===== src/rtl/ram_port_arbiter_pkg.sv =====
// Shared types for the data-RAM port arbiter: FSM states,
// requester indices, operation decode and round-robin step.
package ram_port_arbiter_pkg;

  typedef enum logic [1:0] {
    ST_IDLE  = 2'd0,
    ST_GRANT = 2'd1,
    ST_WAIT  = 2'd2,
    ST_ACK   = 2'd3
  } state_t;

  typedef enum logic [1:0] {
    OP_NULL = 2'd0,
    OP_WR   = 2'd1,
    OP_RD   = 2'd2
  } op_t;

  localparam logic [1:0] REQ_I   = 2'd0;
  localparam logic [1:0] REQ_S   = 2'd1;
  localparam logic [1:0] REQ_A   = 2'd2;
  localparam int         NUM_REQ = 3;

  // WR wins when both strobes are set.
  function automatic op_t decode_op(
    input logic rd,
    input logic wr
  );
    if (wr) return OP_WR;
    if (rd) return OP_RD;
    return OP_NULL;
  endfunction

  function automatic logic [1:0] rr_next(
    input logic [1:0] idx
  );
    return (idx >= REQ_A) ? REQ_I : idx + 2'd1;
  endfunction

endpackage


===== src/rtl/ram_port_arbiter_rr_pick3.sv =====
// Combinational 3-way round-robin picker.
// Ports: req (eligible vector), last (previous owner) -> grant, valid.
module rr_pick3
  import ram_port_arbiter_pkg::*;
(
  input  logic [NUM_REQ-1:0] req,
  input  logic [1:0]         last,
  output logic [1:0]         grant,
  output logic               valid
);

  logic [1:0] c0;
  logic [1:0] c1;
  logic [1:0] c2;

  always_comb begin
    c0    = rr_next(last);
    c1    = rr_next(c0);
    c2    = rr_next(c1);
    valid = |req;
    grant = c0;
    if (req[c0])      grant = c0;
    else if (req[c1]) grant = c1;
    else if (req[c2]) grant = c2;
  end

endmodule


===== src/rtl/ram_port_arbiter.sv =====
// Round-robin arbiter sharing one single-port RAM among I/S/A requesters.
// Ports: iCLK, iRST (sync, active-low); per-requester iCE/iRD/iWR/iADDR/
// iWDATA in, oRDATA/oACK out; RAM side oRAM_CE/RD/WR/ADDR/WDATA, iRAM_RDATA;
// status oBUSY, oOWNER. Define AMO_LOCK_EN to hold A's read-modify-write
// atomic against the other requesters.
module ram_port_arbiter
  import ram_port_arbiter_pkg::*;
#(
  parameter int RD_LATENCY = 1,
  parameter int ADDR_W     = 8,
  parameter int DATA_W     = 32
) (
  input  logic              iCLK,
  input  logic              iRST,
  input  logic              iCE_I,
  input  logic              iCE_S,
  input  logic              iCE_A,
  input  logic              iRD_I,
  input  logic              iRD_S,
  input  logic              iRD_A,
  input  logic              iWR_I,
  input  logic              iWR_S,
  input  logic              iWR_A,
  input  logic [ADDR_W-1:0] iADDR_I,
  input  logic [ADDR_W-1:0] iADDR_S,
  input  logic [ADDR_W-1:0] iADDR_A,
  input  logic [DATA_W-1:0] iWDATA_I,
  input  logic [DATA_W-1:0] iWDATA_S,
  input  logic [DATA_W-1:0] iWDATA_A,
  output logic [DATA_W-1:0] oRDATA_I,
  output logic [DATA_W-1:0] oRDATA_S,
  output logic [DATA_W-1:0] oRDATA_A,
  output logic              oACK_I,
  output logic              oACK_S,
  output logic              oACK_A,
  output logic              oRAM_CE,
  output logic              oRAM_RD,
  output logic              oRAM_WR,
  output logic [ADDR_W-1:0] oRAM_ADDR,
  output logic [DATA_W-1:0] oRAM_WDATA,
  input  logic [DATA_W-1:0] iRAM_RDATA,
  output logic              oBUSY,
  output logic [1:0]        oOWNER
);

  localparam int             CNT_W    = 2;
  localparam logic [CNT_W-1:0] CNT_LOAD = CNT_W'(RD_LATENCY - 1);

  state_t              state;
  state_t              state_nx;
  op_t                 op;
  op_t                 sel_op;
  logic [1:0]          owner;
  logic [1:0]          ptr;
  logic [1:0]          pick;
  logic                pick_vld;
  logic                sel_rd;
  logic                sel_wr;
  logic [ADDR_W-1:0]   sel_addr;
  logic [DATA_W-1:0]   sel_wdata;
  logic [ADDR_W-1:0]   addr_q;
  logic [DATA_W-1:0]   wdata_q;
  logic [CNT_W-1:0]    cnt;
  logic                ack_q;
  logic [NUM_REQ-1:0]  ce_v;
  logic [NUM_REQ-1:0]  mask;
  logic [NUM_REQ-1:0]  elig;
  logic                in_grant;

  assign ce_v = {iCE_A, iCE_S, iCE_I};
  // Whoever was acked last cycle sits out one IDLE cycle.
  assign mask = ack_q ? (NUM_REQ'(1) << owner) : '0;

`ifdef AMO_LOCK_EN
  logic lock;
  assign elig = lock ? {iCE_A, 2'b00} : (ce_v & ~mask);
`else
  assign elig = ce_v & ~mask;
`endif

  rr_pick3 u_pick (
    .req   (elig),
    .last  (ptr),
    .grant (pick),
    .valid (pick_vld)
  );

  always_comb begin
    sel_rd    = iRD_I;
    sel_wr    = iWR_I;
    sel_addr  = iADDR_I;
    sel_wdata = iWDATA_I;
    unique case (pick)
      REQ_S: begin
        sel_rd    = iRD_S;
        sel_wr    = iWR_S;
        sel_addr  = iADDR_S;
        sel_wdata = iWDATA_S;
      end
      REQ_A: begin
        sel_rd    = iRD_A;
        sel_wr    = iWR_A;
        sel_addr  = iADDR_A;
        sel_wdata = iWDATA_A;
      end
      default: ;
    endcase
    sel_op = decode_op(sel_rd, sel_wr);
  end

  always_comb begin
    state_nx = state;
    unique case (state)
      ST_IDLE:
        if (pick_vld)
          state_nx = (sel_op == OP_NULL) ? ST_ACK : ST_GRANT;
      ST_GRANT:
        state_nx = (op == OP_WR) ? ST_ACK : ST_WAIT;
      ST_WAIT:
        if (cnt == '0) state_nx = ST_ACK;
      ST_ACK:
        state_nx = ST_IDLE;
      default:
        state_nx = ST_IDLE;
    endcase
  end

  always_ff @(posedge iCLK) begin
    if (!iRST) begin
      state    <= ST_IDLE;
      op       <= OP_NULL;
      owner    <= REQ_I;
      ptr      <= REQ_A;
      addr_q   <= '0;
      wdata_q  <= '0;
      cnt      <= '0;
      ack_q    <= 1'b0;
      oRDATA_I <= '0;
      oRDATA_S <= '0;
      oRDATA_A <= '0;
`ifdef AMO_LOCK_EN
      lock     <= 1'b0;
`endif
    end else begin
      state <= state_nx;
      ack_q <= (state == ST_ACK);
      if (state == ST_IDLE && pick_vld) begin
        owner   <= pick;
        ptr     <= pick;
        op      <= sel_op;
        addr_q  <= sel_addr;
        wdata_q <= sel_wdata;
      end
      if (state == ST_GRANT)
        cnt <= CNT_LOAD;
      else if (state == ST_WAIT)
        cnt <= cnt - 1'b1;
      if (state == ST_WAIT && cnt == '0) begin
        unique case (owner)
          REQ_I:   oRDATA_I <= iRAM_RDATA;
          REQ_S:   oRDATA_S <= iRAM_RDATA;
          REQ_A:   oRDATA_A <= iRAM_RDATA;
          default: ;
        endcase
      end
`ifdef AMO_LOCK_EN
      if (state == ST_ACK && owner == REQ_A) begin
        if (op == OP_RD)      lock <= 1'b1;
        else if (op == OP_WR) lock <= 1'b0;
      end else if (state == ST_IDLE && lock && !iCE_A) begin
        lock <= 1'b0;
      end
`endif
    end
  end

  assign in_grant   = (state == ST_GRANT);
  assign oRAM_CE    = in_grant;
  assign oRAM_WR    = in_grant && (op == OP_WR);
  assign oRAM_RD    = in_grant && (op == OP_RD);
  assign oRAM_ADDR  = in_grant ? addr_q : '0;
  assign oRAM_WDATA = in_grant ? wdata_q : '0;
  assign oACK_I     = (state == ST_ACK) && (owner == REQ_I);
  assign oACK_S     = (state == ST_ACK) && (owner == REQ_S);
  assign oACK_A     = (state == ST_ACK) && (owner == REQ_A);
  assign oBUSY      = (state != ST_IDLE);
  assign oOWNER     = owner;

endmodule


===== config.mk =====
export PLATFORM = ihp-sg13g2
export DESIGN_NAME = ram_port_arbiter
export DESIGN_NICKNAME = d
export VERILOG_FILES = /design/src/rtl/ram_port_arbiter_pkg.sv /design/src/rtl/ram_port_arbiter_rr_pick3.sv /design/src/rtl/ram_port_arbiter.sv
export SDC_FILE = /design/constraint.sdc
export NUM_CORES = 1
export LEC_CHECK = 0
export BUFFER_PORTS_ARGS = -buffer_cell sg13g2_buf_2
export CAP_MARGIN = 30
export CORE_ASPECT_RATIO = 0.75
export CORE_MARGIN = 18
export CORE_UTILIZATION = 51
export DETAILED_ROUTE_END_ITERATION = 7
export PLACE_DENSITY = 0.88
export REMOVE_ABC_BUFFERS = 1
export SLEW_MARGIN = 15
export SYNTH_ARGS = -nofsm -noshare
export SYNTH_HDL_FRONTEND = slang
export SYNTH_SLANG_ARGS = --single-unit

===== constraint.sdc =====
create_clock -name iCLK -period 1.83 [get_ports iCLK]
set_input_delay 0.2745 -clock iCLK [delete_from_list [all_inputs] [get_ports iCLK]]
set_output_delay 0.2745 -clock iCLK [all_outputs]
set_load 0.005 [all_outputs]

## Word level (Yosys, flattened, before mapping)

Index checks and enable logic that the tools add are counted.

| cells by class | value |
|---|---|
| $add $sub $neg | 4 |
| magnitude comparators | 6 |
| equality and inequality tests | 11 |
| shift operators | 1 |
| mux-type cells | 31 |
| bitwise operators | 3 |
| reduce and logical (&&, ||, !) cells | 18 |

Operators with widths:

| operator | count |
|---|---|
| $pmux W32 S2 | 1 |
| $mux W32 | 1 |
| $mux W2 | 13 |
| $pmux W8 S2 | 1 |
| $eq A2 B2 Y1 const B | 5 |
| $lt A2 B3 Y1 const B | 3 |
| $eq A2 B1 Y1 const B | 4 |
| $logic_not A2 Y1 | 4 |
| $mux W8 | 1 |
| $pmux W2 S4 | 1 |
| $reduce_and A2 Y1 | 4 |
| $logic_and A1 B1 Y1 | 7 |
| $mux W1 | 7 |
| $add A2 B1 Y2 const B | 3 |
| $bmux W1 S2 | 3 |
| $ge A2 B2 Y1 const B | 3 |
| $ne A2 B2 Y1 const B | 2 |
| $pmux W1 S2 | 2 |
| $and A3 B3 Y3 | 1 |
| $mux W3 | 1 |
| $not A3 Y3 | 1 |
| $reduce_or A3 Y1 | 1 |
| $shl A1 B2 Y3 const A | 1 |
| $reduce_bool A2 Y1 | 1 |
| other kinds (3) | 3 |

| storage, ports and cells | value |
|---|---|
| register bits | 147 |

## Logic depth before layout (Yosys ltp)

Gate-level depths: netlist of the first run.

| depth | value |
|---|---|
| word-level depth | 21 |
| gate-level depth with buffers | 11 |
| gate-level depth less buffers | 7 |

## Modules after synthesis

From an unflattened synthesis of the first run, not the netlist that was laid out.

| second synthesis, totals | value |
|---|---|
| cells, all modules | 837 |
| area, all modules | 14959.7 µm² |

Modules (own cells, without submodules):

| module | instances | cells each | area an instance (µm²) | sequential area each (µm²) |
|---|---|---|---|---|
| ram_port_arbiter | 1 | 823 | 14847.2 | 7152.4 |
| rr_pick3 | 1 | 14 | 112.5 | 0.0 |

## Worst setup path before layout of the first run

No wires, ideal clock.

| timing path | value |
|---|---|
| kind | input port to flip-flop |
| start point | input port iCE_I |
| end point | register addr_q[0] |
| setup time | 129 ps |
| data arrival time | 1280 ps |
| data required time | 1701 ps |
| setup slack | 422 ps |
| cell stages on the path | 10 |
| path through | buf_8 nor2b_2 o21ai_1 a21oi_2 or3_1 buf_4 nor4_2 buf_8 nand2_2 o21ai_1 |

| between the ends | value |
|---|---|
| word-level cells in the longest chain between the ends | 8 |

RTL lines:

| what | line | RTL |
|---|---|---|
| start: declaration | ram_port_arbiter.sv:15 | `input logic iCE_I,` |
| $and A3 B3 Y3 (*) | ram_port_arbiter.sv:78 | `assign elig = ce_v & ~mask;` |
| $bmux W1 S2 | ram_port_arbiter_rr_pick3.sv:24 | `else if (req[c2]) grant = c2;` |
| $mux W1 (not written as such) | ram_port_arbiter_rr_pick3.sv:24 |  |
| $mux W2 | ram_port_arbiter_rr_pick3.sv:24 |  |
| $mux W2 | ram_port_arbiter_rr_pick3.sv:23 | `else if (req[c1]) grant = c1;` |
| $mux W2 | ram_port_arbiter_rr_pick3.sv:22 | `if (req[c0]) grant = c0;` |
| $eq A2 B2 Y1 / $eq A2 B1 Y1 (equally long branches) | ram_port_arbiter.sv:93 | `unique case (pick)` |
| $pmux W8 S2 | ram_port_arbiter.sv:93 |  |
| end signal: assignment | ram_port_arbiter.sv:151 | `addr_q <= sel_addr;` |
| end: declaration | ram_port_arbiter.sv:61 | `logic [ADDR_W-1:0] addr_q;` |

Mark *: on every way between the ends. The rest lies on a longest branch, timed or not. The select of a mux whose other input is x is not followed.
A chain may end at the register's enable or synchronous reset.

## Final worst setup path of the first run

| timing path | value |
|---|---|
| start point | register ack_q |
| end point | register wdata_q[29] |

| between the ends | value |
|---|---|
| word-level cells in the longest chain between the ends | 10 |

RTL lines:

| what | line | RTL |
|---|---|---|
| start: declaration | ram_port_arbiter.sv:64 | `logic ack_q;` |
| start signal: assignment | ram_port_arbiter.sv:146 | `ack_q <= (state == ST_ACK);` |
| $mux W3 (*) | ram_port_arbiter.sv:72 | `assign mask = ack_q ? (NUM_REQ'(1) << owner) : '0;` |
| $not A3 Y3 (*) | ram_port_arbiter.sv:78 |  |
| $and A3 B3 Y3 (*) | ram_port_arbiter.sv:78 |  |
| $bmux W1 S2 | ram_port_arbiter_rr_pick3.sv:24 |  |
| $mux W1 (not written as such) | ram_port_arbiter_rr_pick3.sv:24 |  |
| $mux W2 | ram_port_arbiter_rr_pick3.sv:24 |  |
| $mux W2 | ram_port_arbiter_rr_pick3.sv:23 |  |
| $mux W2 | ram_port_arbiter_rr_pick3.sv:22 |  |
| $eq A2 B2 Y1 / $eq A2 B1 Y1 (equally long branches) | ram_port_arbiter.sv:93 |  |
| $pmux W32 S2 | ram_port_arbiter.sv:93 |  |
| end signal: assignment | ram_port_arbiter.sv:152 | `wdata_q <= sel_wdata;` |
| end: declaration | ram_port_arbiter.sv:62 | `logic [DATA_W-1:0] wdata_q;` |

Marks and branches as above.

==> results of run 1 <==
[metal layers]
layer   vias to the layer above  share of wire (%)
Metal3                      241                 40
Metal2                     3281                 56
Metal1                     3639                  -
Metal4                        2                4.1
Metal5                        -              0.019
[per-stage QoR]
stage                     util [%]  hold slack, ns  cells  instance area (µm²)
after floorplan                  -           0.274    816                14100
after global placement        67.1           0.300   1223                17700
after detailed placement      67.1           0.304   1226                17700
after CTS                     73.2          0.0539   1289                19300
after global routing          73.2          0.0565   1289                19300
final                         73.2          0.0743   1289                19300
[cell families after synthesis]
| family | count (synthesis) |
|---|---|
| AND/OR/NAND/NOR | 257 |
| AO/OA/AOI/OAI | 158 |
| flip-flops | 146 |
| multiplexers | 97 |
| buffers and inverters | 77 |
| other | 1 |
[synthesized netlist by cell type, types with 2 or more instances]
cell / n / area, µm²
nor2b_2: 2 / 25.4
or2_1: 2 / 18.1
nor2_2: 2 / 21.8
a21oi_1: 37 / 336
or3_1: 2 / 25.4
nor2b_1: 10 / 90.7
buf_2: 19 / 172
buf_1: 35 / 254
buf_4: 3 / 43.5
a22oi_1: 6 / 65.1
nand2_2: 12 / 131
and2_1: 140 / 1270
buf_8: 8 / 189
nand3_1: 4 / 36.3
inv_1: 12 / 65.3
nand2_1: 41 / 298
a21o_1: 8 / 102
a221oi_1: 42 / 610
nor2_1: 17 / 123
o21ai_1: 64 / 581
dfrbpq_1: 146 / 7150
nand2b_1: 6 / 54.4
nor4_1: 4 / 43.5
mux2_1: 97 / 1760
nor3_1: 7 / 63.5
[where the power goes]
part | switching, mW | internal, mW | total [mW]
Sequential | 0.188 | 4.98 | 5.17
Clock | 1.16 | 2.61 | 3.78
Combinational | 1.10 | 0.998 | 2.10
Total | 2.46 | 8.59 | 11.0
[critical path, cell delays in order, from the launching register on]
cell and delay, ns:
dfrbpq_1 0.28, buf_1 0.15, nor2b_1 0.07, nor3_2 0.09, and4_1 0.18, o21ai_1 0.07
buf_2 0.12, buf_2 0.13, buf_2 0.09, buf_2 0.11, a221oi_1 0.19, a21oi_1 0.11
[placed cells by master, fill, tap and decap left out, types with 12 or more instances in the layout]
cell      netlist  layout
buf_2          19     330
dfrbpq_1      146     146
tiehi           1     146
and2_1        140     140
mux2_1         97      97
buf_1          35      71
o21ai_1        64      64
a221oi_1       42      42
nand2_1        41      41
a21oi_1        37      36
buf_8           8      36
inv_1          12      26
nor2_1         17      16
buf_16          0      16
nand2_2        12      12
[area by class of cell]
class,instances,share of cell area [%]
clock inverter,14,0.394
sequential,146,37.0
tie,146,5.48
timing repair buffer,410,19.0
multi-input combinational,512,30.0
inverter,12,0.338
clock buffer,49,7.78
[worst paths after layout]
path / slack, ns / endpoint / startpoint / cells after the start
min: 0.07 / addr_q[1] / iADDR_I[1] / 3
max: 0.11 / wdata_q[29] / ack_q / 11
min reg2reg: 0.33 / op[0] / op[0] / 2
max reg2reg: 0.11 / wdata_q[29] / ack_q / 11
[flip-flops by register name (all words and copies together), names as in the netlist]
| name | cells |
|---|---|
| wdata_q | 32 |
| ack_q | 1 |
| cnt | 2 |
| oRDATA_I | 32 |
| oOWNER | 2 |
| addr_q | 8 |
| state | 2 |
| oRDATA_S | 32 |
| ptr | 1 |
| op | 2 |
| oRDATA_A | 32 |
[timing repair]
item                       4_1_cts  5_1_grt
setup endpoints to repair       21       48
resized for setup                2        8
hold endpoints to repair         0        0
==> flow_metrics.tcl, run 1 <==
set metrics [dict create \
    status "finished with violations" \
    violations "max-fanout violations" \
    yosysWarnings 1 \
    p_leak_nw 596 \
    cts_setup_buffers 0 \
    synth_cells 736 \
    route.metal4.wl_um 1490 \
    drt-metal2-wl_um 20400 \
    synth_flop_cell "dfrbpq_1" \
    setup_slack_ns 0.114 \
    grt_pass1_vias 7554 \
    grt_max_degree 17 \
    core_um2 26400 \
    die_w_um 225 \
    area_growth_pct 41.4 \
    finalCriticalPeriod_ns 1.72 \
    yosysSeqAreaShare_pct 52.3 \
    vias 7163 \
    dr.pass1.iters 5 \
    ctsHoldBuffers 0 \
    wl_metal3_um 14800 \
    yosys.area_share.simple_pct 17.0 \
    multi_input_area_um2 5800 \
    via_per_inst 5.56 \
    cts_tree "done" \
    port-buffer-count 307 \
    dp_slack_ns -0.0111 \
    drc 0 \
    rsz0062_at_grt "false" \
    synth_cell_type_count 35 \
    cp-start-kind "register" \
    setup_violations 0 \
    clk_path_buf_depth 3 \
    path_class "register to register" \
    antenna_found_initial 0 \
    drtIter0Drc 485 \
    routed_wl_um 36700 \
    row_count 37 \
    synth_comb_area_leader "simple AND/OR/NAND/NOR gates" \
    max_freq_mhz 583 \
    clk_latency_ns 0.36 \
    top_usage_layer "Metal2" \
    ant_nets 0 \
    timing.slew.headroom_pct 83.2 \
    syn_area_um2 13700 \
    skew_ns 0.00685 \
    muxShareOfSynthArea_pct 12.9 \
    synth_compound_area_share_pct 12.5 \
    grt_pass1_wl_um 55100 \
    ys_ff_latch 146 \
    metal4_usage_pct 0.383 \
    grt-ovfl-total 0 \
    hold_viol_final 0 \
    hpwl_um 29100 \
    fp.dieArea_um2 40000 \
    regArea_um2 7150 \
    finalSetupTns_ns 0 \
    grt_usage_pct 12.0 \
    timing.critical_path.fanout_max 8 \
    crit_path_end_kind "register" \
    grt_use_metal3_pct 17.3 \
    arrival_ns 1.94 \
    drv_fanout 1 \
    n_tap_cell 0 \
    ctsHtreeMaxLevel 5 \
    syn_avg_cell_area_um2 18.6 \
    worstMarginPinSlew_ns 0.420 \
    die_y_um 178 \
    root_buffer "buf_8" \
    clkSinkCount 146 \
    slew_viol_final 0 \
    maxCapViolCount 0 \
    n_antenna_cell 0 \
    nNetsFinal 1440 \
    final_layout_size_suffix_gt1_share_pct 31.9 \
    min_period_over_period_pct 93.8 \
    ir_drop_v 0.0113 \
    fillers 1147 \
    synthXorXnorAreaFrac_pct 0 \
    hold_class "primary input to register" \
    wl_per_cell_um 28.4 \
    cts_buffers 49 \
    power.density_nw_per_um2 572 \
    pin_count 308 \
    cp.required_ns 2.06 \
    initial_core_util_pct 51.8 \
    gp_congestion 0.565 \
    grtUsagemetal2_pct 32.1 \
    path_clk_slew_ns 0.03 \
    power.total_mw 11.0 \
]
Note: power is estimated with default switching activity, not from simulation.
==> run 2, diff against run 1 <==
--- a/config.mk
+++ b/config.mk
@@ -5,7 +5,7 @@
 export SDC_FILE = /design/constraint.sdc
 export NUM_CORES = 1
 export LEC_CHECK = 0
-export BUFFER_PORTS_ARGS = -buffer_cell sg13g2_buf_2
+export BUFFER_PORTS_ARGS = -buffer_cell sg13g2_buf_1
 export CAP_MARGIN = 30
 export CORE_ASPECT_RATIO = 0.75
 export CORE_MARGIN = 18
==> run 2 against run 1 <==
Against the previous run: the run still ends with max-fanout violations unresolved; clock-buffer cell count is the same; clock power is essentially flat; sequential power is essentially flat; critical path type unchanged; cell count shrank 0.31%; combinational power shrank 5%; register-to-register slack is essentially flat.
==> flow_metrics.tcl, run 2 (same netlist as run 1, synthesis figures left out) <==
set metrics [dict create \
    final_layout_size_suffix_gt1_share_pct 7.86 \
    hpwl_um 29200 \
    grt_usage_pct 11.7 \
    final_util_pct 71.0 \
    die_w_um 225 \
    ctsHtreeMaxLevel 5 \
    hold_viol_final 0 \
    rsz0062_at_grt "false" \
    vias 7075 \
    antenna_found_initial 0 \
    cp.required_ns 2.06 \
    row_count 37 \
    dr.pass1.iters 4 \
    violations "max-fanout violations" \
    worstMarginPinSlew_ns 0.382 \
    timing.slew.headroom_pct 84.8 \
    place_area_um2 17100 \
    routed_wl_um 36100 \
    setup_violations 0 \
    root_buffer "buf_8" \
    slew_viol_final 0 \
    initial_core_util_pct 51.8 \
    port-buffer-count 307 \
    die_y_um 178 \
    regArea_um2 7160 \
    clk_latency_ns 0.36 \
    ir_drop_v 0.00883 \
    gp_congestion 0.561 \
    drc 0 \
    crit_path_end_kind "register" \
    fp.dieArea_um2 40000 \
    ant_nets 0 \
    nNetsFinal 1436 \
    cts_setup_buffers 0 \
    drtIter0Drc 448 \
    dp_slack_ns 0.0449 \
    hold_class "primary input to register" \
    cp-start-kind "register" \
    setup_slack_ns 0.116 \
    grt_pass1_wl_um 54100 \
    clk_path_buf_depth 3 \
    cts_tree "done" \
    layout_common_cells "buf_1 (377), tiehi (146), dfrbpq_1 (144), and2_1 (140), mux2_1 (97)" \
    fillers 1179 \
    path_clk_slew_ns 0.03 \
    clkSinkCount 146 \
    skew_ns 0.00715 \
    area_growth_pct 37.0 \
    grt-ovfl-total 0 \
    cts_buffers 49 \
    via_per_inst 5.51 \
    min_period_over_period_pct 93.6 \
    finalCriticalPeriod_ns 1.71 \
    grt_max_degree 17 \
    path_class "register to register" \
    pin_count 308 \
    grt_pass1_vias 7466 \
    core_um2 26400 \
    maxCapViolCount 0 \
    p_leak_nw 612 \
    n_tap_cell 0 \
    drv_fanout 1 \
    max_freq_mhz 584 \
    multi_input_area_um2 5790 \
    n_antenna_cell 0 \
    final_common_cell "buf_1" \
    power.density_nw_per_um2 584 \
    hold_slack_ns 0.0681 \
    power.total_mw 10.9 \
    status "finished with violations" \
    wl_per_cell_um 28.1 \
    arrival_ns 1.94 \
    finalInstanceArea_um2 18700 \
    timing.critical_path.fanout_max 8 \
]
==> run 2: critical path, stage by stage, from the launching register on <==
cell	delay, ns
dfrbpq_2	0.22
buf_1	0.12
nand2b_1	0.14
nand2b_1	0.12
a21oi_2	0.12
or3_1	0.15
buf_1	0.13
buf_1	0.20
buf_1	0.19
a221oi_1	0.09
o21ai_1	0.11
==> run 2: per-layer routing <==
layer	vias to the layer above	share of wire, %	wire length [µm]	track usage (%)
Metal1	3624	-	-	-
Metal2	3231	56	20100	31.3
Metal3	218	41	14800	17.3
Metal4	2	3.2	1160	0.270
Metal5	-	0.011	4	0
==> run 2: power breakdown <==
part	switching [mW]	internal (mW)
Clock	1.17	2.61
Sequential	0.181	4.98
Combinational	1.09	0.908
Total	2.44	8.50
==> run 2: path summary, 6_finish.rpt <==
kind                              startpoint     endpoint  slack [ns]  cells past startpoint
worst min-delay path            iWDATA_I[10]  wdata_q[10]        0.07                      3
worst max-delay path               oOWNER[1]  wdata_q[11]        0.12                     10
worst max register to register     oOWNER[1]  wdata_q[11]        0.12                     10
worst min register to register         op[1]        op[1]        0.31                      2
==> run 2: what timing repair did <==
| item | CTS | global route |
|---|---|---|
| gates resized for setup | 0 | 10 |
| endpoints found under the setup margin | 0 | 36 |
| hold endpoints to repair | 0 | 0 |
| hold buffers | 0 | 0 |
==> run 2: metrics by stage <==
step	setup TNS, ns	instances
after floorplan	-27.54	816
after detailed placement	0	1222
after CTS	0	1285
after global placement	0	1222
final	0	1285
after global routing	0	1285
==> run 2: final cells by class <==
type	count	area share, %
clock buffers	49	8.03
clock inverters	14	0.407
inverters	12	0.349
multi-input cells	512	30.9
flip-flops and latches	146	38.2
tie cells	146	5.66
repair buffers	406	16.4
==> run 3, diff against run 2 <==
--- a/config.mk
+++ b/config.mk
@@ -5,13 +5,15 @@
 export SDC_FILE = /design/constraint.sdc
 export NUM_CORES = 1
 export LEC_CHECK = 0
-export BUFFER_PORTS_ARGS = -buffer_cell sg13g2_buf_1
+export ABC_AREA = 1
 export CAP_MARGIN = 30
 export CORE_ASPECT_RATIO = 0.75
 export CORE_MARGIN = 18
-export CORE_UTILIZATION = 51
+export CORE_UTILIZATION = 55
+export CTS_CLUSTER_SIZE = 6
 export DETAILED_ROUTE_END_ITERATION = 7
-export PLACE_DENSITY = 0.88
+export DONT_BUFFER_PORTS = 1
+export PLACE_DENSITY = 0.8
 export REMOVE_ABC_BUFFERS = 1
 export SLEW_MARGIN = 15
 export SYNTH_ARGS = -nofsm -noshare
==> run 3 against run 2 <==
Against the previous run: the run still ends with max-fanout violations unresolved; clock skew is 0.0013 ns lower; non-clock buffer count down 311; register-to-register slack improved by 0.09 ns; sequential power about the same; critical path depth increased by 4; sequential cell count unchanged; final area decreased by 15%; global-route usage is 0.84 points lower; largest power group unchanged.
==> flow_metrics.tcl, run 3 <==
set metrics [dict create \
    status "finished with violations" \
    violations "max-fanout violations" \
    crit_path_end_kind "register" \
    crit_path_max_incr_delay_ns 0.27 \
    critical-path-top-delay-family "buffers and inverters" \
    yosysMostFrequentCell "dfrbpq_1" \
    cp.buffers_inverters 5 \
    cts_buffers 49 \
    arrival_ns 1.86 \
    hp-start "iRST" \
    ctsHtreeMaxLevel 5 \
    finalInstanceArea_um2 15900 \
    synth_cells 824 \
    n_antenna_cell 0 \
    synth_flop_cell "dfrbpq_1" \
    cp_slowest_cell "dfrbpq_1" \
    routed_wl_um 30200 \
    initial_core_util_pct 55.6 \
    slew_viol_final 0 \
    grt_max_degree 126 \
    r2r-start "oOWNER[1]" \
    hold_viol_final 0 \
    grt_pass1_wl_um 45600 \
    core_um2 23500 \
    port-buffer-count 0 \
    setup_violations 0 \
    grt_usage_pct 10.9 \
    antenna_found_initial 0 \
    maxCapViolCount 0 \
    yosysWarnings 1 \
    die_w_um 214 \
    synth_top_area_share_pct 54.8 \
    power.density_nw_per_um2 648 \
    crit_start "oOWNER[1]" \
    cp.required_ns 2.07 \
    row_count 35 \
    fp.dieArea_um2 36200 \
    clk_latency_ns 0.36 \
    gp_congestion 0.589 \
    rr_endpoint "wdata_q[17]" \
    wl_per_cell_um 28.5 \
    cts_setup_buffers 0 \
    synthTopCellsByArea "dfrbpq_1 (55%), a21oi_1 (8.5%), o21ai_1 (8.5%)" \
    min_period_over_period_pct 88.5 \
    hold_class "primary input to register" \
    drtIter0Drc 297 \
    hold_slack_ns 0.0147 \
    power.total_mw 10.3 \
    ff2ff_path_depth 14 \
    crit_top_cell "nand2_2" \
    dr.pass1.iters 5 \
    vias 6157 \
    n_tap_cell 0 \
    synth_cell_type_count 25 \
    ir_drop_v 0.00704 \
    drc 0 \
    syn_avg_cell_area_um2 15.8 \
    timing.critical_path.fanout_max 8 \
    setup_slack_ns 0.211 \
    max_freq_mhz 618 \
    clk_path_buf_depth 3 \
    dp_slack_ns 0.237 \
    area_growth_pct 21.8 \
    wl_metal3_um 13300 \
    syn_area_um2 13100 \
    ys_ff_latch 146 \
    nNetsFinal 1213 \
    final_layout_size_suffix_gt1_share_pct 8.00 \
    die_y_um 169 \
    yosysSeqAreaShare_pct 54.8 \
    reg2reg_slack_ns 0.21 \
    drv_fanout 1 \
    place_area_um2 14200 \
    fillers 1116 \
    clkSinkCount 146 \
    yosys-top-cells-count "dfrbpq_1 (146), a21oi_1 (123), o21ai_1 (123)" \
    path_clk_slew_ns 0.03 \
    cts_tree "done" \
    route.metal4.wl_um 751 \
    pin_count 308 \
    grt-ovfl-total 0 \
    timing.slew.headroom_pct 87.4 \
    cp-start-kind "register" \
    holdPathStages 2 \
    path_class "register to register" \
    worstMarginPinSlew_ns 0.317 \
    whs_endpoint "oRDATA_A[23]" \
    via_per_inst 5.80 \
    ant_nets 0 \
    skew_ns 0.00584 \
    layout_common_cells "dfrbpq_1 (146), tiehi (146), inv_1 (135), o21ai_1 (123), a21oi_1 (123)" \
    hpwl_um 23700 \
    finalCriticalPeriod_ns 1.62 \
    path_cells "inv_1 > nand3_1 > nand2_2 > inv_1 > nand2_2 > nand2_2 > inv_1 > nand2_1 > nand2_2 > buf_2 > buf_1 > a21o_1 > a221oi_1 > nor2_1" \
    grt_pass1_vias 6273 \
    root_buffer "buf_8" \
    drt-metal2-wl_um 16100 \
    synth_area_leader_cell "dfrbpq_1" \
    p_leak_nw 575 \
    rsz0062_at_grt "false" \
]
[run 3: metrics by stage]
| step | std cells | TNS (ns) | utilization [%] |
|---|---|---|---|
| final | 1062 | 0 | 67.7 |
| after global routing | 1062 | 0 | 67.7 |
| after CTS | 1059 | 0 | 67.4 |
| after detailed placement | 991 | 0 | 60.4 |
| after global placement | 991 | 0 | 60.4 |
| after floorplan | 904 | -52.59 | - |
[run 3: layout make-up]
cell class / count / area [µm²] / area share, %
flip-flops and latches: 146 / 7150 / 45.0
clock buffers: 49 / 1500 / 9.46
tie cells: 146 / 1060 / 6.67
inverters: 125 / 691 / 4.35
multi-input cells: 487 / 4580 / 28.8
clock inverters: 14 / 76.2 / 0.479
repair buffers: 95 / 836 / 5.26
[run 3: what timing repair did]
| item | CTS | global route |
|---|---|---|
| hold endpoints to repair | 5 | 3 |
| endpoints found under the setup margin | 8 | 1 |
| hold buffers | 5 | 3 |
| resized for setup | 1 | 1 |
[run 3: per-layer routing]
| metal | share of wire, % | global-route usage [%] | vias up |
|---|---|---|---|
| Metal3 | 44 | 17.5 | 136 |
| Metal4 | 2.5 | 0 | 0 |
| Metal5 | 0 | 0 | - |
| Metal1 | - | - | 3203 |
| Metal2 | 53 | 27.2 | 2818 |
[run 3: worst reg2reg max path: stages (launching register included)]
cell	delay, ns
dfrbpq_1	0.27
inv_1	0.10
nand3_1	0.06
nand2_2	0.07
inv_1	0.06
nand2_2	0.07
nand2_2	0.05
inv_1	0.04
nand2_1	0.05
nand2_2	0.12
buf_2	0.15
buf_1	0.15
a21o_1	0.13
a221oi_1	0.10
nor2_1	0.06
[run 3: worst max path at each step]
stage	end	slack (ns)	cells after the start
after floorplan	wdata_q[11]	-0.61	10
after global placement	wdata_q[20]	0.24	11
after detailed placement	wdata_q[18]	0.24	14
after CTS	oRAM_WDATA[12]	0.11	6
after global routing	oRDATA_S[11]	0.03	9
final	wdata_q[17]	0.21	14
[run 3: cells by family after synthesis]
kind of cell,Yosys count,share of synthesized area [%]
AOI/OAI and AO/OA,320,24.2
buffers and inverters,190,10.1
DFF,146,54.8
other,1,0.0556
and+or+nand+nor,167,10.8
[run 3: report_power, final]
| group | internal, mW | switching (mW) |
|---|---|---|
| clock network | 2.61 | 1.13 |
| logic | 0.555 | 0.820 |
| registers | 4.96 | 0.226 |
